===== src/rtl/gray_code_converter_pipe.sv =====
// Pipelined binary<->Gray converter with valid/ready backpressure and per-item mode select.
// Optional macro GRAY_STEP_CHECK_EN adds step_err, flagging output Gray steps that are not single-bit.
module gray_code_converter_pipe #(
    parameter int WIDTH  = 4,
    parameter int STAGES = 2
) (
    input  logic             clk,
    input  logic             rst,
    input  logic             in_valid,
    output logic             in_ready,
    input  logic             in_mode,
    input  logic [WIDTH-1:0] in_data,
    output logic             out_valid,
    input  logic             out_ready,
    output logic             out_mode,
    output logic [WIDTH-1:0] out_data
`ifdef GRAY_STEP_CHECK_EN
    ,
    output logic             step_err
`endif
);

    logic [STAGES-1:0] v;
    logic [STAGES-1:0] m;
    logic [STAGES-1:0] adv;
    logic [WIDTH-1:0]  d [STAGES];
    logic [WIDTH-1:0]  conv;

    // Gray->bin is a running XOR from the MSB downwards.
    always_comb begin
        logic acc;
        conv = '0;
        acc  = 1'b0;
        if (!in_mode) begin
            conv = in_data ^ (in_data >> 1);
        end else begin
            acc = in_data[WIDTH-1];
            conv[WIDTH-1] = acc;
            for (int i = WIDTH - 2; i >= 0; i--) begin
                acc     = acc ^ in_data[i];
                conv[i] = acc;
            end
        end
    end

    // A stage may move when out_ready is high or any stage from it to the end holds a bubble.
    always_comb begin
        logic full_run;
        adv      = '0;
        full_run = 1'b1;
        for (int k = 0; k < STAGES; k++) begin
            full_run = 1'b1;
            for (int j = k; j < STAGES; j++) begin
                full_run = full_run & v[j];
            end
            adv[k] = out_ready || !full_run;
        end
    end

    always_ff @(posedge clk) begin
        if (rst) begin
            v <= '0;
            m <= '0;
            for (int k = 0; k < STAGES; k++) begin
                d[k] <= '0;
            end
        end else begin
            if (adv[0]) begin
                v[0] <= in_valid;
                if (in_valid) begin
                    m[0] <= in_mode;
                    d[0] <= conv;
                end
            end
            for (int k = 1; k < STAGES; k++) begin
                if (adv[k]) begin
                    v[k] <= v[k-1];
                    if (v[k-1]) begin
                        m[k] <= m[k-1];
                        d[k] <= d[k-1];
                    end
                end
            end
        end
    end

    assign in_ready  = adv[0];
    assign out_valid = v[STAGES-1];
    assign out_mode  = m[STAGES-1];
    assign out_data  = d[STAGES-1];

`ifdef GRAY_STEP_CHECK_EN
    logic [WIDTH-1:0] g [STAGES];
    logic [WIDTH-1:0] last_gray;
    logic             seen;

    // The Gray-domain value of each item rides alongside it: the result for bin->Gray, the input otherwise.
    always_ff @(posedge clk) begin
        if (rst) begin
            for (int k = 0; k < STAGES; k++) begin
                g[k] <= '0;
            end
        end else begin
            if (adv[0] && in_valid) begin
                g[0] <= in_mode ? in_data : conv;
            end
            for (int k = 1; k < STAGES; k++) begin
                if (adv[k] && v[k-1]) begin
                    g[k] <= g[k-1];
                end
            end
        end
    end

    always_ff @(posedge clk) begin
        if (rst) begin
            last_gray <= '0;
            seen      <= 1'b0;
            step_err  <= 1'b0;
        end else begin
            step_err <= 1'b0;
            if (out_valid && out_ready) begin
                step_err  <= seen && ($countones(g[STAGES-1] ^ last_gray) != 1);
                last_gray <= g[STAGES-1];
                seen      <= 1'b1;
            end
        end
    end
`endif

endmodule


===== config.mk =====
export PLATFORM = asap7
export DESIGN_NAME = gray_code_converter_pipe
export DESIGN_NICKNAME = d
export VERILOG_FILES = /design/src/rtl/gray_code_converter_pipe.sv
export SDC_FILE = /design/constraint.sdc
export NUM_CORES = 1
export LEC_CHECK = 0
export BUFFER_PORTS_ARGS = -buffer_cell BUFx4_ASAP7_75t_R
export CORE_MARGIN = 2.5
export CORE_UTILIZATION = 51
export CORNER = TC
export DETAILED_ROUTE_END_ITERATION = 7
export GPL_ROUTABILITY_DRIVEN = 0
export PLACE_DENSITY = 0.74
export RECOVER_POWER = 50
export SLEW_MARGIN = 20
export SYNTH_ARGS = -nofsm -noshare
export SYNTH_HDL_FRONTEND = slang
export SYNTH_SLANG_ARGS = --single-unit

===== constraint.sdc =====
# times in ps, capacitances in fF
create_clock -name clk -period 230 [get_ports clk]
set_input_delay 34.5 -clock clk [delete_from_list [all_inputs] [get_ports clk]]
set_output_delay 34.5 -clock clk [all_outputs]
set_load 2 [all_outputs]

Yosys cells after proc, flatten, opt, wreduce, memory -nomap -nowiden

Memory sizes are Yosys's and may differ from the RTL's.
Cells that the tools add are included.

Input bits: 9
Memory bits (writable): 8
Memories kept: 1
Logic and storage cells: 31
Output and inout bits: 7
Register bits: 4

Multiplexer cells: 13
Reduce and logical (&&, ||, !) cells: 6
Bitwise gates (word level): 7

Memory list:

| name | words | width | rd ports | clocked after Yosys merged registers in | wr ports | RTL line | text |
|---|---|---|---|---|---|---|---|
| d    | 2     | 4     | 2        | 0                                       | 2        | 26       | `logic [WIDTH-1:0] d [STAGES];` |

Operator list:

| operator                                     | number |
|---|---|
| 4-bit 2-to-1 mux                             | 3 |
| 1-bit 2-to-1 mux                             | 10 |
| 2-bit AND reduction                          | 2 |
| 4-bit by 3-bit bitwise XOR with 4-bit output | 1 |
| 1-bit bitwise XOR                            | 3 |
| 1-bit zero test                              | 2 |
| 1-bit logical OR                             | 2 |
| 1-bit OR                                     | 2 |
| 1-bit AND                                    | 1 |

Depth between registers and ports, before layout

Gate-level depths: netlist of the first run.

Depth in word-level cells: 7
Mapped depth: 4
Depth with buffers taken out: 3

Worst setup path after synthesis of the first run

OpenSTA, ideal clock, no wires.

Kind: flip-flop to flip-flop
Start: register v[1]
End: memory d[0][0]
Setup time: 20.3 ps
Clock period less this slack: 178.4 ps
Data required time: 209.7 ps
Setup slack: 51.6 ps
Data arrival time: 158.0 ps
Stages on the path, launching flop included: 4
Path through: DFFHQNx1 OA31x2 AND2x2 AO32x2

RTL lines:

| what                             | RTL line | text |
|---|---|---|
| start: declaration               | 23       | `logic [STAGES-1:0] v;` |
| start signal: indexed assignment | 77       | `v[k] <= v[k-1];` |
| end: declaration                 | 26       |  |

Final worst setup path of the first run

Start: register v[0]
End: output in_ready

Cells in the longest elaborated chain, start to end: 3

RTL lines:

| what                             | RTL line | text |
|---|---|---|
| start signal: assignment         | 69       | `v[0] <= in_valid;` |
| start signal: indexed assignment | 77       |  |
| 1-bit AND                        | 54       | `full_run = full_run & v[j];` |
| 1-bit zero test                  | 56       | `adv[k] = out_ready \|\| !full_run;` |
| 1-bit logical OR                 | 56       |  |
| end: declaration                 | 10       | `output logic in_ready,` |

No other way between the ends.

==> results.yml, run 1 <==
outcome:
  outcome: "completed"
timing:
  slew_violations: 0
  timing.final.hold_violations: 0
  fin_tns_setup_ps: 0
  min_period_over_period_pct: 92.9
  rsz0062_at_grt: "no"
  fin_crit_ps: 214
  slew_headroom_pct: 83.7
  fmax_ghz: 4.68
  worst_pin_slew_ps: 52.2
  finClkSkew_ps: 3.75
  whs_ps: 10.5
  setup_ws_ps: 16.4
  setup_violations: 0
clocking:
  holdBufCountCts: 0
  cts-resized-gates: 0
  clockRootBuffer: "BUFx2"
  numCtsBuffers: 3
  cts_max_level: 1
  clk_latency_ps: 41
  clkTransAtPathRegs_ps: 22
  clockBufferDepth: 2
  cts.sink_count: 12
  cts_tree: "done"
synth:
  synth_area_um2: 8.50
  synth_cell_types: 21
  synthCells: 65
  avgSynthCellArea_um2: 0.131
  ys_seq_elements: 12
  ys_seq_area_share_pct: 41.2
  synth_warnings: 1
  syn-num-nets: 74
critical_path:
  start_kind: "register"
  critPathArrivalTime_ps: 179
  cp-end-kind: "output pin"
  cpMaxStageDelayCell: "DFFHQNx1"
  reg2reg_setup_slack_ps: 42
  crit_required_ps: 196
  path_max_fanout: 3
  crit_cells: 2
  crit_family: "flip-flops"
  path_buf_inv: 1
  cp_cell_sequence: "OR3x1, BUFx4"
  reg2reg_depth: 4
  worstSetupPathType: "register to output pin"
  max_stage_delay_ps: 57
floorplan:
  die_area_um2: 82.5
  die_h_um: 9.08
  die_w_um: 9.08
  io_pins: 16
  initial_utilization_pct: 56.3
  coreArea_um2: 15.1
  rows: 14
detailed_routing:
  via_per_inst: 4.80
  route.m4.wl_um: 23
  drt_iter0_drc: 20
  wirelength_m2_um: 56
  ant_nets: 0
  wl_m3_um: 62
  drt-pass1-iter-count: 2
  drcViolationCount: 0
  vias: 518
  wl_per_cell_um: 1.38
  totalWireLength_um: 149
placed_design:
  dp_cells: 103
  post_dp_cell_area_um2: 10.4
  port_buffers: 15
  dp_hpwl_um: 134
  dp_slack_ps: 43.6
power_and_ir_drop:
  ir_worst_vdd_v: 0.00298
  p_comb_share_pct: 21.6
  seqPwrFrac_pct: 53.4
  p_int_mw: 0.0952
  leakagePower_nw: 9.07
  design_power_total_mw: 0.129
  p_sw_share_pct: 26.0
  netSwitchingPower_mw: 0.0334
  power_density_mw_per_mm2: 11900
  clkPwrFrac_pct: 25.1
job:
  drv_cap: 0
layout:
  drive_gt1_share_pct: 43.8
  stdcell_area_um2: 10.8
  instances_no_fill: 108
  syn_to_final_growth_pct: 26.9
  nets: 91
  antennaDiodeCount: 0
  final_util_pct: 71.4
worst_hold_path:
  hold_depth: 2
  hold_class: "primary input to register"
global_route:
  grt_pass1_vias: 527
  grt_pass1_wl_um: 245
  grt_max_degree: 8
  grtUsageTotal_pct: 2.46
  gr-total-overflow: 0
==> synthesized netlist by cell type <==
| cell | n | area share (%) |
|---|---|---|
| NOR2x1 | 2 | 2.1 |
| AO21x1 | 2 | 2.1 |
| NAND2x1 | 2 | 2.1 |
| DFFHQNx1 | 12 | 41 |
| OA21x2 | 1 | 1.2 |
| AO32x2 | 1 | 1.5 |
| XNOR2x1 | 2 | 4.1 |
| XNOR2x2 | 2 | 3.8 |
| NAND2x2 | 1 | 1.7 |
| BUFx6f | 1 | 1.7 |
| OR3x1 | 4 | 4.1 |
| INVx1 | 14 | 7.2 |
| AND3x1 | 1 | 1.0 |
| OA211x2 | 4 | 5.5 |
| OA31x2 | 1 | 2.6 |
| OAI22x1 | 4 | 6.9 |
| OAI21x1 | 1 | 1.4 |
| BUFx2 | 4 | 3.4 |
| OR2x2 | 3 | 3.1 |
| AOI21x1 | 1 | 1.4 |
| AND2x2 | 2 | 2.1 |
==> state kept, by name (all words and copies together) (netlist names) <==
register / cells
v: 2
d: 8
m: 2
==> final timing paths <==
path                 from       end
hold / removal        rst      v[0]
setup reg to reg     v[1]   d[0][3]
hold reg to reg   d[0][6]   d[0][6]
setup / recovery     v[0]  in_ready
==> layout by cell type (no fill, tap or decap) <==
cell type / n
OR3x1: 4
AND2x2: 2
INVx1: 14
OAI21x1: 1
OA31x2: 1
OA21x2: 1
OR2x2: 3
AOI21x1: 1
AO21x1: 2
BUFx2: 4
BUFx3: 1
AND3x1: 1
NAND2x2: 1
DFFHQNx1: 12
AO32x2: 1
NOR2x1: 2
NAND2x1: 2
XNOR2x1: 2
OAI22x1: 4
BUFx4: 15
OA211x2: 4
XNOR2x2: 2
==> logic make-up (layout without fill, tap and decap cells) <==
kind of cell | count (synthesis) | count (layout) | synth area share [%]
buffers and inverters | 19 | 34 | 12.3
AOI/OAI and AO/OA | 15 | 15 | 22.5
and+or+nand+nor | 15 | 15 | 16.1
DFF | 12 | 12 | 41.2
xor gates and xnor gates | 4 | 4 | 7.89
==> routing by layer <==
layer  global-route usage (%)  vias up  part of all wire, %
M7                          0        -                    0
M4                       2.45        9                   15
M2                       4.37      250                   38
M5                       1.24        0                  4.0
M6                          0        0                    0
M1                          -      235                    -
M3                       4.20       24                   42
==> power groups by stage <==
stage / registers (mW) / clock network, mW / logic [mW]
CTS: 0.0689 / 0.0327 / 0.0274
finish: 0.0686 / 0.0322 / 0.0277
floorplan: 0.0713 / 0 / 0.0184
detailed placement: 0.0716 / 0 / 0.0266
global placement: 0.0715 / 0 / 0.0264
global route: 0.0687 / 0.0352 / 0.0290
==> cell type report <==
| class | count | area [µm²] |
|---|---|---|
| Inverter | 14 | 0.612 |
| Timing Repair Buffer | 17 | 1.69 |
| Clock buffer | 3 | 0.219 |
| Fill cell | 88 | 4.32 |
| Multi-Input combinational cell | 34 | 3.95 |
| Tap cell | 28 | 0.816 |
| Sequential cell | 12 | 3.50 |
==> repair_timing <==
item	CTS	global route
setup buffers	1	1
cloned	0	0
pin swaps	0	0
endpoints found under the setup margin	1	1
hold endpoints to repair	0	0
(Power assumes the default switching activity.)
==> run 2: changes to the inputs <==
Settings changed: CORE_AREA set to 2.5 2.5 6.6 6.8, CORE_MARGIN 2.5 to not set, CORE_UTILIZATION 51 to not set, CTS_BUF_LIST set to BUFx4_ASAP7_75t_R BUFx8_ASAP7_75t_R, DIE_AREA set to 0 0 9.1 9.3, MAX_ROUTING_LAYER set to M5, PLACE_DENSITY 0.74 to 0.75.
==> run 2 against run 1 <==
  * Cell count is 2.8% higher
  * Via count grew 4.8%
  * Combinational power barely moved
  * Fmax fell by 2.6%
  * Sequential share of layout area is 0.94 points lower
  * Register-to-register slack is essentially flat
  * Clock-buffer cell count up 1
  * Worst setup slack worse by 5.6 ps
  * Sequential power about the same
  * Core utilization fell by 3.7 points
  * Critical path depth stayed put
==> results.yml, run 2 (same netlist as run 1, synthesis figures left out) <==
detailed_routing:
  drt-pass1-iter-count: 2
  via_per_inst: 4.89
  ant_nets: 0
  vias: 543
  drt_iter0_drc: 14
  totalWireLength_um: 148
  wl_per_cell_um: 1.33
  drcViolationCount: 0
timing:
  whs_ps: 4.49
  setup_violations: 0
  fin_tns_setup_ps: 0
  rsz0062_at_grt: "no"
  slew_violations: 0
  worst_pin_slew_ps: 52.6
  fin_crit_ps: 219
  setup_ws_ps: 10.7
  finClkSkew_ps: 1.75
  min_period_over_period_pct: 95.3
  slew_headroom_pct: 83.6
  fmax_ghz: 4.56
  timing.final.hold_violations: 0
critical_path:
  r2r_start: "v[1]"
  critPathArrivalTime_ps: 185
  cp-endpoint: "in_ready"
  crit_required_ps: 196
  worstSetupStartpoint: "v[0]"
  start_kind: "register"
  reg2reg_setup_slack_ps: 41
  r2r-end: "d[0][0]"
  path_max_fanout: 3
  cp-end-kind: "output pin"
  reg2reg_depth: 4
  worstSetupPathType: "register to output pin"
clocking:
  cts_max_level: 1
  clk_latency_ps: 48
  cts.sink_count: 12
  cts-resized-gates: 0
  clockRootBuffer: "BUFx4"
  clockBufferDepth: 2
  numCtsBuffers: 3
  cts_tree: "done"
  clkTransAtPathRegs_ps: 17
power_and_ir_drop:
  ir_worst_vdd_v: 0.00538
  power_density_mw_per_mm2: 14000
  design_power_total_mw: 0.155
  leakagePower_nw: 9.46
layout:
  antennaDiodeCount: 0
  final_common_cell: "BUFx4"
  largest_register_ff_count: 8
  nets: 91
  mostFrequentLayoutCells: "BUFx4 (18), INVx1 (14), DFFHQNx1 (12)"
  syn_to_final_growth_pct: 30.7
  drive_gt1_share_pct: 44.4
  top_regs: "d (8), m (2), v (2)"
  largest_register: "d"
  final_util_pct: 67.7
global_route:
  grtUsageTotal_pct: 2.92
  grt_pass1_wl_um: 237
  grt_pass1_vias: 523
  gr-total-overflow: 0
  grt_max_degree: 8
floorplan:
  rows: 15
  die_h_um: 9.30
  initial_utilization_pct: 51.8
  io_pins: 16
  die_area_um2: 84.6
  coreArea_um2: 16.4
  die_w_um: 9.10
placed_design:
  dp_slack_ps: 44.6
  port_buffers: 15
  dp_hpwl_um: 130
outcome:
  outcome: "completed"
worst_hold_path:
  hold_class: "primary input to register"
job:
  drv_cap: 0
-- run 2: cell types whose count changed in the layout (fill, tap and decap cells not counted), sizes merged --
cell,change
BUF,+1
-- run 2: per-layer routing --
metal	track usage (%)	routed length, µm	up-vias
M1	-	-	235
M2	3.71	48	274
M3	4.11	67	25
M4	1.89	23	9
M5	1.43	8	0
M6	-	0	0
M7	-	0	-
-- run 2: worst max-delay path, stage by stage, from the launching register on --
cell and delay (ps):
DFFHQNx1 55, OR3x1 45, BUFx4 36
-- run 2: timing repair --
item | CTS | global route
setup buffers | 2 | 0
hold buffers | 0 | 0
setup endpoints to repair | 1 | 0
-- run 2: area by class of cell --
class / instances / area [µm²]
clock buffers: 4 / 0.481
fillers: 79 / 5.29
inverters: 14 / 0.612
multi-input cells: 34 / 3.95
flip-flops and latches: 12 / 3.50
well taps: 30 / 0.875
repair buffers: 17 / 1.69
-- run 2: stage by stage --
| stage | std cells | instance area (µm²) |
|---|---|---|
| after global placement | 105 | 10.5 |
| after floorplan | 65 | 8.50 |
| final | 111 | 11.1 |
| after detailed placement | 105 | 10.5 |
| after CTS | 111 | 11.1 |
| after global routing | 111 | 11.1 |
-- run 2: where the power goes --
group | switching, mW | total, mW | internal, mW
logic | 0.0123 | 0.0277 | 0.0154
clock network | 0.0207 | 0.0586 | 0.0379
registers | 0.00242 | 0.0689 | 0.0665
total | 0.0354 | 0.155 | 0.120
-- run 2: worst min path at each step --
stage,from,end,slack [ps],cells past startpoint
after CTS,rst,v[0],4,2
final,rst,v[0],4,2
after floorplan,rst,v[0],29,1
after global routing,rst,v[0],4,2
after global placement,d[0][5],d[0][5],52,1
after detailed placement,d[0][7],d[0][7],53,1
==> run 3: changes to the inputs <==
Settings changed: REMOVE_ABC_BUFFERS set to 1.
Clock period 230 ps to 203 ps, I/O delays scaled along.
==> run 3 against run 2 <==
  * Via count is 1.5% lower
  * Global-route usage hardly changed
  * Power is 14% higher
  * Clock skew hardly changed
  * Clock-buffer cell count stayed put
  * Die area stayed put
  * Sequential share of layout area is 0.45 points lower
  * Non-clock buffer count is 2 higher
  * Critical path type unchanged
  * Largest cell class unchanged
==> results.yml, run 3 (same netlist as run 1, synthesis figures left out) <==
outcome:
  outcome: "completed"
clocking:
  cts_tree: "done"
  numCtsBuffers: 3
  clkTransAtPathRegs_ps: 17
  clk_latency_ps: 48
  clockRootBuffer: "BUFx4"
  cts.sink_count: 12
  cts_max_level: 1
  clockBufferDepth: 2
worst_hold_path:
  hold_class: "primary input to register"
layout:
  fill_cells: 74
  mostFrequentLayoutCells: "BUFx4 (17), INVx1 (14), DFFHQNx1 (12)"
  antennaDiodeCount: 0
  drive_gt1_share_pct: 45.8
  final_common_cell: "BUFx4"
  largest_register: "d"
  final_util_pct: 68.7
  nets: 93
  top_regs: "d (8), m (2), v (2)"
  largest_register_ff_count: 8
  syn_to_final_growth_pct: 32.6
detailed_routing:
  route.m4.wl_um: 22
  drcViolationCount: 0
  wl_m3_um: 59
  wirelength_m2_um: 50
  drt-pass1-iter-count: 2
  vias: 535
  via_per_inst: 4.73
  wl_per_cell_um: 1.28
  ant_nets: 0
  drt_iter0_drc: 17
  totalWireLength_um: 145
placed_design:
  port_buffers: 15
  dp_slack_ps: 19.1
  dp_hpwl_um: 122
timing:
  rsz0062_at_grt: "no"
  worst_pin_slew_ps: 52.0
  fin_crit_ps: 195
  setup_violations: 0
  finClkSkew_ps: 1.78
  setup_ws_ps: 7.61
  slew_headroom_pct: 83.8
  min_period_over_period_pct: 96.2
  timing.final.hold_violations: 0
  fmax_ghz: 5.12
  slew_violations: 0
  fin_tns_setup_ps: 0
critical_path:
  worstSetupPathType: "register to output pin"
  reg2reg_depth: 4
  r2r-end: "d[0][0]"
  reg2reg_setup_slack_ps: 18
  r2r_start: "v[0]"
  path_max_fanout: 4
  start_kind: "register"
  cp-endpoint: "out_valid"
  cp-end-kind: "output pin"
  worstSetupStartpoint: "v[1]"
  crit_required_ps: 173
  critPathArrivalTime_ps: 165
floorplan:
  die_h_um: 9.30
  io_pins: 16
  rows: 15
  die_area_um2: 84.6
  die_w_um: 9.10
  coreArea_um2: 16.4
  initial_utilization_pct: 51.8
global_route:
  gr-total-overflow: 0
  grt_pass1_wl_um: 241
  grt_pass1_vias: 555
  grtUsageTotal_pct: 2.93
  grt_max_degree: 8
power_and_ir_drop:
  ir_worst_vdd_v: 0.00504
  leakagePower_nw: 9.70
  design_power_total_mw: 0.176
  power_density_mw_per_mm2: 15700
job:
  drv_cap: 0
-- run 3: cell count changes in the layout (fill, tap and decap cells not counted), sizes merged --
cell / before / now
BUF: 21 / 23
-- run 3: metrics by stage --
step | hold WS, ps | instance area, µm² | instances
global placement | 52.1 | 10.5 | 105
floorplan | 25.2 | 8.06 | 60
CTS | 11.6 | 11.3 | 113
detailed placement | 52.4 | 10.5 | 105
global route | 14.0 | 11.3 | 113
finish | 12.0 | 11.3 | 113
-- run 3: per-layer routing --
| metal | up-vias | global-route usage, % | share of wire (%) |
|---|---|---|---|
| M1 | 239 | - | - |
| M2 | 267 | 3.93 | 34 |
| M4 | 8 | 1.54 | 15 |
| M7 | - | - | 0 |
| M6 | 0 | - | 0 |
| M3 | 21 | 3.86 | 41 |
| M5 | 0 | 1.91 | 9.0 |
-- run 3: how the worst min path moves through the flow --
stage,end,cells after the start,slack [ps],from
finish,v[0],3,12,in_valid
global route,v[0],3,14,in_valid
CTS,v[0],3,12,in_valid
detailed placement,d[0][6],1,52,d[0][6]
global placement,d[0][6],1,52,d[0][2]
floorplan,v[0],1,25,rst
-- run 3: power by group --
| group | internal [mW] | total, mW | switching [mW] | leakage [nW] |
|---|---|---|---|---|
| combinational | 0.0178 | 0.0317 | 0.0138 | 6.41 |
| sequential | 0.0754 | 0.0781 | 0.00273 | 2.69 |
| clock | 0.0429 | 0.0667 | 0.0238 | 0.597 |
| total | 0.136 | 0.176 | 0.0404 | 9.70 |
-- run 3: final cells by class --
cell class,count,area (µm²),share of cell area [%]
multi-input cells,34,3.95,35.1
well taps,30,0.875,7.76
inverters,14,0.612,5.43
repair buffers,19,1.85,16.4
clock buffers,4,0.481,4.27
flip-flops and latches,12,3.50,31.0
-- run 3: worst max-delay path, stage by stage (launching register included) --
cell      delay [ps]
DFFHQNx1          55
BUFx3             24
INVx1              9
BUFx4             27
-- run 3: timing repair --
action,4_1_cts,5_1_grt
pin swaps,1,1
cloned,0,0
resized for setup,0,1
setup buffers,3,0
hold buffers,1,0
hold endpoints to repair,1,0
setup endpoints to repair,1,1
